**src/rtl/cpu_run_controller_pkg.sv**
```systemverilog
// Purpose : shared state encoding and default run-control constants for the
//           CPU run controller and the benches that drive it.
// Latency : n/a (package). Backpressure: n/a.
package cpu_run_controller_pkg;

  // Run controller state encoding (3 bits, fixed values shared with benches).
  typedef enum logic [2:0] {
    IDLE       = 3'd0,
    RESET_HOLD = 3'd1,
    RUN        = 3'd2,
    DONE       = 3'd3,
    TIMEOUT    = 3'd4
  } run_state_e;

  // Defaults shared with benches.
  localparam int DEF_RESET_CYCLES = 1;
  localparam int DEF_STALL_LIMIT  = 8;
  localparam int DEF_MAX_CYCLES   = 100000;

  // Bits needed to hold the value n (at least one bit).
  function automatic int cnt_bits(input int n);
    return (n < 2) ? 1 : $clog2(n + 1);
  endfunction

endpackage

```
**src/rtl/pc_stall_detector.sv**
```systemverilog
// Purpose : flags program end when the fetch PC stays unchanged for
//           STALL_LIMIT consecutive enabled samples (e.g. a `j .` loop).
// Latency : stalled is asserted combinationally in the cycle whose edge would
//           complete the STALL_LIMIT-th match. Backpressure: none.
// Ports   : clk, reset (sync, active-high), enable (sample this cycle),
//           clear (forget history), pc (observed PC), stalled (1-cycle pulse).
module pc_stall_detector
  import cpu_run_controller_pkg::*;
#(
  parameter int PC_WIDTH    = 32,
  parameter int STALL_LIMIT = DEF_STALL_LIMIT
) (
  input  logic                clk,
  input  logic                reset,
  input  logic                enable,
  input  logic                clear,
  input  logic [PC_WIDTH-1:0] pc,
  output logic                stalled
);

  localparam int SW = cnt_bits(STALL_LIMIT);
  localparam logic [SW-1:0] LIMIT    = SW'(STALL_LIMIT);
  localparam logic [SW-1:0] LIMIT_M1 = SW'(STALL_LIMIT - 1);

  logic [PC_WIDTH-1:0] r_pc_q;
  logic                r_pc_valid;
  logic [SW-1:0]       r_stall_cnt;
  logic                w_match;

  // The first enabled sample after a clear never matches (r_pc_valid=0).
  assign w_match = r_pc_valid && (pc == r_pc_q);

  // Pulse in the cycle where this edge would bring the counter to the limit,
  // so the owning FSM can leave RUN on that very edge.
  assign stalled = enable && w_match && (r_stall_cnt == LIMIT_M1);

  always_ff @(posedge clk) begin
    if (reset || clear) begin
      r_pc_q      <= '0;
      r_pc_valid  <= 1'b0;
      r_stall_cnt <= '0;
    end else if (enable) begin
      r_pc_q     <= pc;
      r_pc_valid <= 1'b1;
      if (!w_match) begin
        r_stall_cnt <= '0;
      end else if (r_stall_cnt != LIMIT) begin
        r_stall_cnt <= r_stall_cnt + SW'(1);
      end
    end
  end

endmodule

```
**src/rtl/cpu_run_controller.sv**
```systemverilog
// Purpose : sequences a CPU core: holds it in reset for RESET_CYCLES, runs it
//           while counting cycles/retires, stops on PC stall or timeout.
// Latency : all outputs registered; state changes take effect one edge after
//           the triggering input. Backpressure: start is dropped in RESET_HOLD/RUN.
// Ports   : clk, reset (sync active-high), start (run request), pc, retire ->
//           cpu_reset, running, done, timeout, cycle_count, retire_count.
module cpu_run_controller
  import cpu_run_controller_pkg::*;
#(
  parameter int PC_WIDTH     = 32,
  parameter int CNT_WIDTH    = 32,
  parameter int RESET_CYCLES = DEF_RESET_CYCLES,
  parameter int STALL_LIMIT  = DEF_STALL_LIMIT,
  parameter int MAX_CYCLES   = DEF_MAX_CYCLES
) (
  input  logic                 clk,
  input  logic                 reset,
  input  logic                 start,
  input  logic [PC_WIDTH-1:0]  pc,
  input  logic                 retire,
  output logic                 cpu_reset,
  output logic                 running,
  output logic                 done,
  output logic                 timeout,
  output logic [CNT_WIDTH-1:0] cycle_count,
  output logic [CNT_WIDTH-1:0] retire_count
);

  localparam int HW = cnt_bits(RESET_CYCLES);
  localparam logic [HW-1:0]        HOLD_LOAD = HW'(RESET_CYCLES);
  localparam logic [CNT_WIDTH-1:0] CNT_SAT   = '1;
  localparam logic [CNT_WIDTH-1:0] MAX_M1    = CNT_WIDTH'(MAX_CYCLES - 1);

  run_state_e          r_state;
  logic [HW-1:0]       r_hold_cnt;

  logic                w_start_ok;
  logic                w_in_run;
  logic                w_stalled;
  logic                w_cycle_hit;
  logic [CNT_WIDTH-1:0] w_cycle_next;
  logic [CNT_WIDTH-1:0] w_retire_next;

  // start is only honoured when the core is not being reset or running.
  assign w_start_ok = start &&
                      ((r_state == IDLE) || (r_state == DONE) || (r_state == TIMEOUT));
  assign w_in_run   = (r_state == RUN);

  // This RUN edge would bring cycle_count to MAX_CYCLES.
  assign w_cycle_hit   = (cycle_count == MAX_M1);
  assign w_cycle_next  = (cycle_count  == CNT_SAT) ? cycle_count  : cycle_count  + CNT_WIDTH'(1);
  assign w_retire_next = (retire_count == CNT_SAT) ? retire_count : retire_count + CNT_WIDTH'(1);

  pc_stall_detector #(
    .PC_WIDTH    (PC_WIDTH),
    .STALL_LIMIT (STALL_LIMIT)
  ) u_stall (
    .clk     (clk),
    .reset   (reset),
    .enable  (w_in_run),
    .clear   (w_start_ok),
    .pc      (pc),
    .stalled (w_stalled)
  );

  always_ff @(posedge clk) begin
    if (reset) begin
      r_state      <= IDLE;
      r_hold_cnt   <= '0;
      cpu_reset    <= 1'b1;
      running      <= 1'b0;
      done         <= 1'b0;
      timeout      <= 1'b0;
      cycle_count  <= '0;
      retire_count <= '0;
    end else begin
      case (r_state)
        IDLE, DONE, TIMEOUT: begin
          // DONE/TIMEOUT keep cpu_reset low so the core stays inspectable.
          if (w_start_ok) begin
            r_state      <= RESET_HOLD;
            r_hold_cnt   <= HOLD_LOAD;
            cpu_reset    <= 1'b1;
            running      <= 1'b0;
            done         <= 1'b0;
            timeout      <= 1'b0;
            cycle_count  <= '0;
            retire_count <= '0;
          end
        end

        RESET_HOLD: begin
          r_hold_cnt <= r_hold_cnt - HW'(1);
          if (r_hold_cnt == HW'(1)) begin
            r_state   <= RUN;
            cpu_reset <= 1'b0;
            running   <= 1'b1;
          end
        end

        RUN: begin
          cycle_count <= w_cycle_next;
          if (retire) begin
            retire_count <= w_retire_next;
          end
          // Stall takes priority over a timeout landing on the same edge.
          if (w_stalled) begin
            r_state <= DONE;
            running <= 1'b0;
            done    <= 1'b1;
          end else if (w_cycle_hit) begin
            r_state <= TIMEOUT;
            running <= 1'b0;
            timeout <= 1'b1;
          end
        end

        default: begin
          r_state   <= IDLE;
          cpu_reset <= 1'b1;
          running   <= 1'b0;
        end
      endcase
    end
  end

endmodule

```
**config.mk**
```make
export PLATFORM = asap7
export DESIGN_NAME = cpu_run_controller
export DESIGN_NICKNAME = d
export VERILOG_FILES = /design/src/rtl/cpu_run_controller_pkg.sv /design/src/rtl/pc_stall_detector.sv /design/src/rtl/cpu_run_controller.sv
export SDC_FILE = /design/constraint.sdc
export NUM_CORES = 1
export LEC_CHECK = 0
export BUFFER_PORTS_ARGS = -buffer_cell BUFx4_ASAP7_75t_R
export CORE_ASPECT_RATIO = 1.25
export CORE_MARGIN = 1
export CORE_UTILIZATION = 43
export CORNER = TC
export CTS_CLUSTER_SIZE = 40
export DETAILED_ROUTE_END_ITERATION = 8
export SETUP_SLACK_MARGIN = 10.0
export SYNTH_ARGS = -nofsm -noshare
export SYNTH_HDL_FRONTEND = slang
export SYNTH_SLANG_ARGS = --single-unit
```
**constraint.sdc**
```tcl
# times in ps, capacitances in fF
create_clock -name clk -period 830 [get_ports clk]
set_input_delay 124.5 -clock clk [delete_from_list [all_inputs] [get_ports clk]]
set_output_delay 124.5 -clock clk [all_outputs]
set_load 1 [all_outputs]
```
==> results of run 1 <==
==> per-layer routing <==
| layer | vias up | track usage | wire length (um) |
|---|---|---|---|
| M7 | - | 0 | 0 |
| M3 | 256 | 0.177 | 910 |
| M1 | 2523 | - | - |
| M2 | 3448 | 0.184 | 699 |
| M5 | 0 | 0.0279 | 58 |
| M4 | 59 | 0.0238 | 125 |
| M6 | 0 | 0 | 0 |
==> flip-flops by register name, indices dropped and copies added, names as in the netlist <==
name / cells
cycle_count: 32
retire_count: 32
u_stall.r_pc_q: 32
u_stall.r_stall_cnt: 4
r_state: 3
cpu_reset: 1
done: 1
r_hold_cnt: 1
running: 1
timeout: 1
u_stall.r_pc_valid: 1
==> path summary, 6_finish.rpt <==
path	start	to	slack [ps]	cells past startpoint
min	retire_count[28]	retire_count[28]	54	1
max reg2reg	r_state[1]	retire_count[31]	350	7
max	r_state[1]	retire_count[31]	350	7
min reg2reg	retire_count[28]	retire_count[28]	54	1
==> logic make-up after synthesis <==
kind of cell    after synthesis
buf+inv                     118
xor+xnor                     18
compound gates              197
flops                       109
simple gates                232
==> stage by stage <==
step           worst slack (ps)   util  area [um^2]
2_1_floorplan               448      -         85.0
3_3_place_gp                342  0.499         96.1
3_5_place_dp                338  0.499         96.1
4_1_cts                     351  0.509         98.2
5_1_grt                     333  0.509         98.2
6_report                    350  0.509         98.2
==> worst max-delay path, delay by kind of cell (launching register included) <==
family	cells	cell delay [ps]
and+or+nand+nor	4	255
buffers and inverters	1	40
AOI/OAI and AO/OA	2	80
DFF	1	83
==> layout make-up <==
type,instances,area [um^2]
well taps,114,3.32
repair buffers,105,10.7
clock inverters,1,0.0729
multi-input cells,447,46.7
fillers,1035,94.6
clock buffers,15,1.98
inverters,83,3.63
flip-flops and latches,109,31.8
==> report_power, final <==
| group | switching [W] | internal (W) |
|---|---|---|
| logic | 0.000104 | 0.0000798 |
| clock network | 0.0000516 | 0.0000449 |
| registers | 0.0000183 | 0.000184 |
| total | 0.000174 | 0.000308 |
==> cells in the mapped netlist (all sizes together) <==
library cell and n:
XOR2 17, OA22 3, BUF 35, AND5 5
NAND2 66, INV 83, OR2 18, AO32 4
NAND3 1, AND3 15, OA21 31, XNOR2 1
AOI21 37, AND4 15, DFFHQN 109, OR5 11
AO21 41, OR4 30, OA211 36, AND2 12
NOR3 2, OR3 39, AOI22 9, AO31 1
NOR2 18, OAI22 2, OAI21 30, AOI211 3
==> flow_metrics.tcl, run 1 <==
set metrics [dict create \
    ir_drop_v 0.00147 \
    cts_tree "built" \
    gp_congestion 0.584 \
    seq_area_frac_synth 0.374 \
    cp.arrival_ps 534 \
    routedWlPerCell_um 2.05 \
    post_synth_inst_count 674 \
    hold_violations 0 \
    dp.cells 858 \
    hold_class "reg -> reg" \
    path_clk_slew_ps 31 \
    synthXorXnorAreaFrac 0.0340 \
    yosys_warnings 1 \
    post-cts-setup-buffer-count 0 \
    postCtsHoldBufs 0 \
    layout_common_cells "112 x BUFx4, 109 x DFFHQNx1, 83 x INVx1" \
    grt.overflow.total 0 \
    routed_wl_um 1790 \
    clock_sinks 109 \
    fin_total_pwr_w 0.000483 \
    clockRootBuffer "BUFx4" \
    cp.required_ps 884 \
    viasPerCell 7.19 \
    cts_max_level 3 \
    rows 57 \
    die-area_um2 258 \
    period_needed_ps 480 \
    drt_iter0_markers 161 \
    fmax_ghz 2.08 \
    io_pins 104 \
    synthSimpleGateAreaFrac 0.256 \
    whs_ps 54.4 \
    setup_violations 0 \
    layout_commonest_cell "BUFx4" \
    status "finished, final reports clean" \
    nNetsFinal 791 \
    fin_skew_ps 6.51 \
    yosys_register_bits 109 \
    ant_nets 0 \
    first_global_vias 6009 \
    p_leak_nw 93.4 \
    synth-adder-area-share 0 \
    synth_comb_area_leader "compound AO/OA/AOI/OAI gates" \
    numPortBuffers 103 \
    cpMaxStageDelayCell "AND2x2" \
    synth.area.top_cells "DFFHQNx1 37%, NAND2x1 6.7%, AOI21x1 5.1%" \
    start_kind "flip-flop" \
    drtPass1Iterations 4 \
    slew_headroom 0.207 \
    powerDensity_nw_per_um2 4920 \
    grt_max_degree 48 \
    grt_pass1_wl_um 2910 \
    drc_errors 0 \
    start_util 0.441 \
    clk_path_buf_depth 2 \
    area_growth_pct 15.5 \
    clk_latency_ps 69 \
    tns_ps 0 \
    syn_area_per_cell_um2 0.126 \
    drive_above_1_share 0.320 \
    coreArea_um2 193 \
    fin_crit_sh 0.578 \
    die_y_um 17.7 \
    critPathKind "reg -> reg" \
    synth_cell_types 33 \
    end_kind "flip-flop" \
    slowest_delay_ps 94 \
    grt_usage 0.0849 \
    synth_top_area_frac 0.374 \
    synth_compound_area_frac 0.259 \
    diodes 0 \
    rsz0062_at_grt "false" \
    die_w_um 14.6 \
    crit_chain "INVx1 > AND3x1 > AND2x2 > OA211x2 > NAND2x1 > OR4x1 > AOI21x1" \
    synthesis.nets 710 \
    maxCapViolCount 0 \
    syn-cell-area_um2 85.0 \
    hpwl_um 1350 \
    synth_top_area_cell "DFFHQNx1" \
    num_vias 6286 \
    fin_cells 874 \
    worst_pin_slew_ps 254 \
    worstPathMaxFanout 26 \
    cts-resized-gates 0 \
    maxSlewViolCount 0 \
    cts_buffers 9 \
]
No activity file was read; power rests on OpenSTA's default activity.
==> inputs of run 2 (changes only) <==
- ABC_AREA: unset -> 1
- clock period: 830 -> 445 ps (I/O delays scaled with it)
==> flow_metrics.tcl, run 2 <==
set metrics [dict create \
    r2r-start "r_state[0]" \
    die_w_um 16.7 \
    hpwl_um 1930 \
    numPortBuffers 103 \
    seq_area_frac_synth 0.273 \
    cts_max_level 3 \
    path_clk_slew_ps 31 \
    clk_path_buf_depth 2 \
    cts-resized-gates 0 \
    p_leak_nw 123 \
    layout_common_cells "161 x NOR2x1, 133 x NAND2x1, 112 x BUFx4" \
    hold_class "in -> reg" \
    end_kind "flip-flop" \
    clockRootBuffer "BUFx4" \
    top_regs "cycle_count: 32 flops, retire_count: 32 flops, u_stall.r_pc_q: 32 flops" \
    start_kind "flip-flop" \
    gp_congestion 0.593 \
    tns_ps 0 \
    grt_max_degree 79 \
    die_y_um 20.4 \
    fmax_ghz 2.71 \
    synth_top_area_frac 0.273 \
    async_flop_share 0 \
    drtPass1Iterations 4 \
    ir_drop_v 0.00155 \
    drt_iter0_markers 98 \
    rsz0062_at_grt "false" \
    grt.overflow.total 0 \
    synth_top_area_cell "DFFHQNx1" \
    min-delay-start "pc[1]" \
    synth_ff_type "DFFHQNx1" \
    post-cts-setup-buffer-count 0 \
    routedWlPerCell_um 2.04 \
    hold_violations 0 \
    maxCapViolCount 0 \
    routed_wl_um 2530 \
    yosys_register_bits 109 \
    die-area_um2 341 \
    yosys_warnings 1 \
    maxSlewViolCount 0 \
    synth_cell_types 36 \
    cp.arrival_ps 422 \
    drc_errors 0 \
    fin_skew_ps 5.20 \
    dp.cells 1224 \
    reg2reg_depth 11 \
    syn_area_per_cell_um2 0.115 \
    synth.top_cells.by_count "161 x NOR2x1, 133 x NAND2x1, 109 x DFFHQNx1" \
    fin_crit_sh 0.830 \
    worst_pin_slew_ps 160 \
    num_vias 8357 \
    synth_most_common_cell "NOR2x1" \
    setup_violations 0 \
    synth.area.top_cells "DFFHQNx1 27%, NOR2x1 12%, NAND2x1 10%" \
    drive_above_1_share 0.258 \
    cts_tree "built" \
    grt_usage 0.0907 \
    cp.required_ps 498 \
    r2r_slack_ps 76 \
    period_needed_ps 369 \
    min_to "u_stall.r_pc_q[1]" \
    diodes 0 \
    status "finished, final reports clean" \
    viasPerCell 6.74 \
    io_pins 104 \
    area_growth_pct 12.1 \
    syn-cell-area_um2 116 \
    nNetsFinal 1137 \
    fin_cells 1239 \
    powerDensity_nw_per_um2 4810 \
    critPathKind "reg -> reg" \
    rows 67 \
    coreArea_um2 266 \
    worstPathMaxFanout 9 \
    ant_nets 0 \
    slew_headroom 0.500 \
    whs_ps 42.4 \
    start_util 0.438 \
    clk_latency_ps 69 \
    grt_pass1_wl_um 3940 \
    clock_sinks 109 \
    layout_commonest_cell "NOR2x1" \
    first_global_vias 7886 \
    timing.rr.end "retire_count[28]" \
    synthesis.nets 1048 \
    postCtsHoldBufs 0 \
    cts_buffers 9 \
    min_path_cells 3 \
    post_synth_inst_count 1012 \
]
[run 2: cell types whose count changed in the layout (fill, tap and decap cells not counted), sizes merged, moves of 18 or more]
cell,before,now
NAND2,66,145
AOI21,37,84
AND3,15,39
OA211,36,2
AND2,12,69
OR4,30,12
AO21,41,60
INV,84,121
OR3,39,15
NAND3,1,25
NOR2,18,161
[run 2: metal layers]
layer | part of all wire | GRT usage | routed length (um)
M5 | 0.028 | 0.0228 | 72
M6 | 0 | 0 | 0
M4 | 0.053 | 0.0197 | 133
M2 | 0.40 | 0.200 | 1010
M3 | 0.52 | 0.195 | 1310
M7 | 0 | 0 | 0
[run 2: layout make-up]
cell class	count	area, um^2
clock buffer	15	1.62
fill	1501	135
inverter	121	5.63
multi-input combinational	746	76.1
sequential	109	31.8
tap	134	3.91
timing repair buffer	114	11.5
[run 2: power breakdown]
part	total, W	internal, W	switching (W)
sequential	0.000306	0.000299	0.00000775
clock	0.000158	0.0000628	0.0000953
combinational	0.000163	0.0000542	0.000109
total	0.000628	0.000416	0.000212
[run 2: cell families (layout without fill, tap and decap cells)]
group                  count (synthesis)  count (layout)  share of synthesized area
AO/OA/AOI/OAI                        223             223                      0.208
XOR/XNOR                              26              26                     0.0358
buffers and inverters                157             250                     0.0739
flip-flops                           109             109                      0.273
AND/OR/NAND/NOR                      497             497                      0.410
[run 2: how the worst max path moves through the flow]
stage | from | end | slack (ps) | depth (start not counted)
after global routing | r_state[0] | retire_count[19] | 55 | 11
final | r_state[0] | retire_count[28] | 76 | 11
after CTS | r_state[0] | retire_count[28] | 76 | 11
after global placement | cycle_count[12] | cycle_count[10] | 85 | 9
after floorplan | cycle_count[0] | cycle_count[0] | 92 | 11
after detailed placement | r_state[0] | retire_count[7] | 83 | 11
[run 2: critical path: stages (launching register included)]
cell	delay, ps
DFFHQNx1	70
INVx2	16
NAND2x1	27
OA21x2	35
NOR2x1	21
INVx2	19
NAND2x1	19
NAND2x1	26
INVx1	24
AOI21x1	59
NAND2x1	20
AOI21x1	15
[run 2: through the flow]
step | utilization | power, W | setup slack [ps] | instance area (um^2)
after floorplan | - | 0.000456 | 91.6 | 116
after global placement | 0.485 | 0.000483 | 85.4 | 129
after detailed placement | 0.485 | 0.000484 | 83.1 | 129
after CTS | 0.491 | 0.000633 | 75.9 | 131
after global routing | 0.491 | 0.000648 | 54.7 | 131
final | 0.491 | 0.000628 | 75.8 | 131
==> inputs of run 3 (changes only) <==
- PLACE_DENSITY: unset -> 0.66
- clock period: 445 -> 300 ps (I/O delays scaled with it)
==> flow_metrics.tcl, run 3 (synthesis gave the netlist of run 2 again) <==
set metrics [dict create \
    status "finished, final reports clean" \
    first_global_vias 8491 \
    start_kind "flip-flop" \
    whs_ps 12.2 \
    clockRootBuffer "BUFx4" \
    start_util 0.438 \
    cts_tree "built" \
    worst_pin_slew_ps 88.9 \
    die_y_um 20.4 \
    ir_drop_v 0.00307 \
    cp.arrival_ps 358 \
    grt_usage 0.0949 \
    powerDensity_nw_per_um2 6880 \
    path_clk_slew_ps 34 \
    hpwl_um 2060 \
    rsz0062_at_grt "true" \
    routedWlPerCell_um 1.96 \
    fin_skew_ps 5.18 \
    diodes 0 \
    area_growth_pct 25.6 \
    die_w_um 16.7 \
    cts_buffers 9 \
    clk_latency_ps 71 \
    grt_pass1_wl_um 4140 \
    hold_class "in -> reg" \
    switchingPower_w 0.000361 \
    grt.overflow.total 0 \
    hold_violations 0 \
    drc_errors 0 \
    layout_common_cells "153 x NOR2x1, 112 x BUFx4, 107 x DFFHQNx1" \
    num_vias 8954 \
    grt_max_degree 79 \
    min_path_cells 3 \
    fin_crit_sh 0.985 \
    top_regs "cycle_count: 32 flops, retire_count: 32 flops, u_stall.r_pc_q: 32 flops" \
    gp_congestion 0.577 \
    clkPwrFrac 0.231 \
    clk_path_buf_depth 2 \
    fin_area_um2 146 \
    slew_headroom 0.722 \
    finalWorstSetupSlack_ps 4.51 \
    drt_iter0_markers 111 \
    cp.required_ps 363 \
    nNetsFinal 1253 \
    fmax_ghz 3.38 \
    place_ws_ps -4.38 \
    maxCapViolCount 0 \
    die-area_um2 341 \
    p_leak_nw 152 \
    reg2reg_depth 11 \
    swShare 0.358 \
    internal-power_w 0.000646 \
    setup_violations 0 \
    pwr-share-comb 0.320 \
    coreArea_um2 266 \
    drtPass1Iterations 4 \
    clock_sinks 109 \
    placed_area_um2 139 \
    critPathKind "reg -> reg" \
    pwr-share-seq 0.449 \
    rows 67 \
    worstPathMaxFanout 6 \
    io_pins 104 \
    maxSlewViolCount 0 \
    period_needed_ps 295 \
    numPortBuffers 103 \
    routed_wl_um 2650 \
    cts_max_level 3 \
    layout_commonest_cell "NOR2x1" \
    ant_nets 0 \
    viasPerCell 6.60 \
    drive_above_1_share 0.377 \
    end_kind "flip-flop" \
]
-- run 3: layer usage --
| metal | wire length, um | vias to the layer above | track usage |
|---|---|---|---|
| M4 | 179 | 70 | 0.0207 |
| M1 | - | 3657 | - |
| M6 | 0 | 0 | 0 |
| M2 | 996 | 4863 | 0.204 |
| M5 | 65 | 0 | 0.0205 |
| M3 | 1410 | 364 | 0.211 |
| M7 | 0 | - | 0 |
-- run 3: path summary, 6_finish.rpt --
check	start	endpoint	slack, ps
setup / recovery	r_state[0]	retire_count[2]	5
hold / removal	reset	r_state[1]	12
setup reg to reg	r_state[0]	retire_count[2]	5
hold reg to reg	retire_count[16]	retire_count[16]	57
-- run 3: stage by stage --
| stage | std cells | TNS [ps] | util | power [W] |
|---|---|---|---|---|
| finish | 1356 | 0 | 0.550 | 0.00101 |
| global route | 1356 | -217 | 0.550 | 0.00104 |
| CTS | 1347 | 0 | 0.540 | 0.000994 |
| detailed placement | 1321 | -37.4 | 0.525 | 0.000754 |
| global placement | 1321 | -3.04 | 0.525 | 0.000754 |
| floorplan | 1012 | -1538 | - | 0.000689 |
-- run 3: power by group through the flow --
stage                     Clock (W)  Sequential [W]  Combinational [W]
after floorplan                   0        0.000472           0.000217
final                      0.000232        0.000452           0.000322
after global routing       0.000249        0.000453           0.000335
after detailed placement          0        0.000472           0.000282
after global placement            0        0.000472           0.000282
after CTS                  0.000236        0.000452           0.000305
-- run 3: area by class of cell --
class,instances,area (um^2)
Tap cell,134,3.91
Multi-Input combinational cell,747,79.9
Timing Repair Buffer,229,23.3
Sequential cell,109,31.8
Clock inverter,6,0.569
Fill cell,1452,119
Inverter,121,5.74
Clock buffer,10,1.04
-- run 3: repair_timing --
action / in CTS / in global routing
endpoints found under the hold margin: 4 / 0
hold buffers: 1 / 0
pin swaps: 36 / 47
resized for setup: 25 / 33
cloned: 2 / 1
setup endpoints to repair: 59 / 71
setup buffers: 7 / 8
-- run 3: worst max-delay path, cell delays in order (launching register included) --
cell and delay [ps]:
DFFHQNx1 68, INVx2 19, NAND2x2 10, OA21x2 29
NOR2x2 15, INVx3 11, NAND2x2 16, NAND2x2 17
AOI21x1 31, BUFx6f 34, AND2x4 21, AO21x1 14
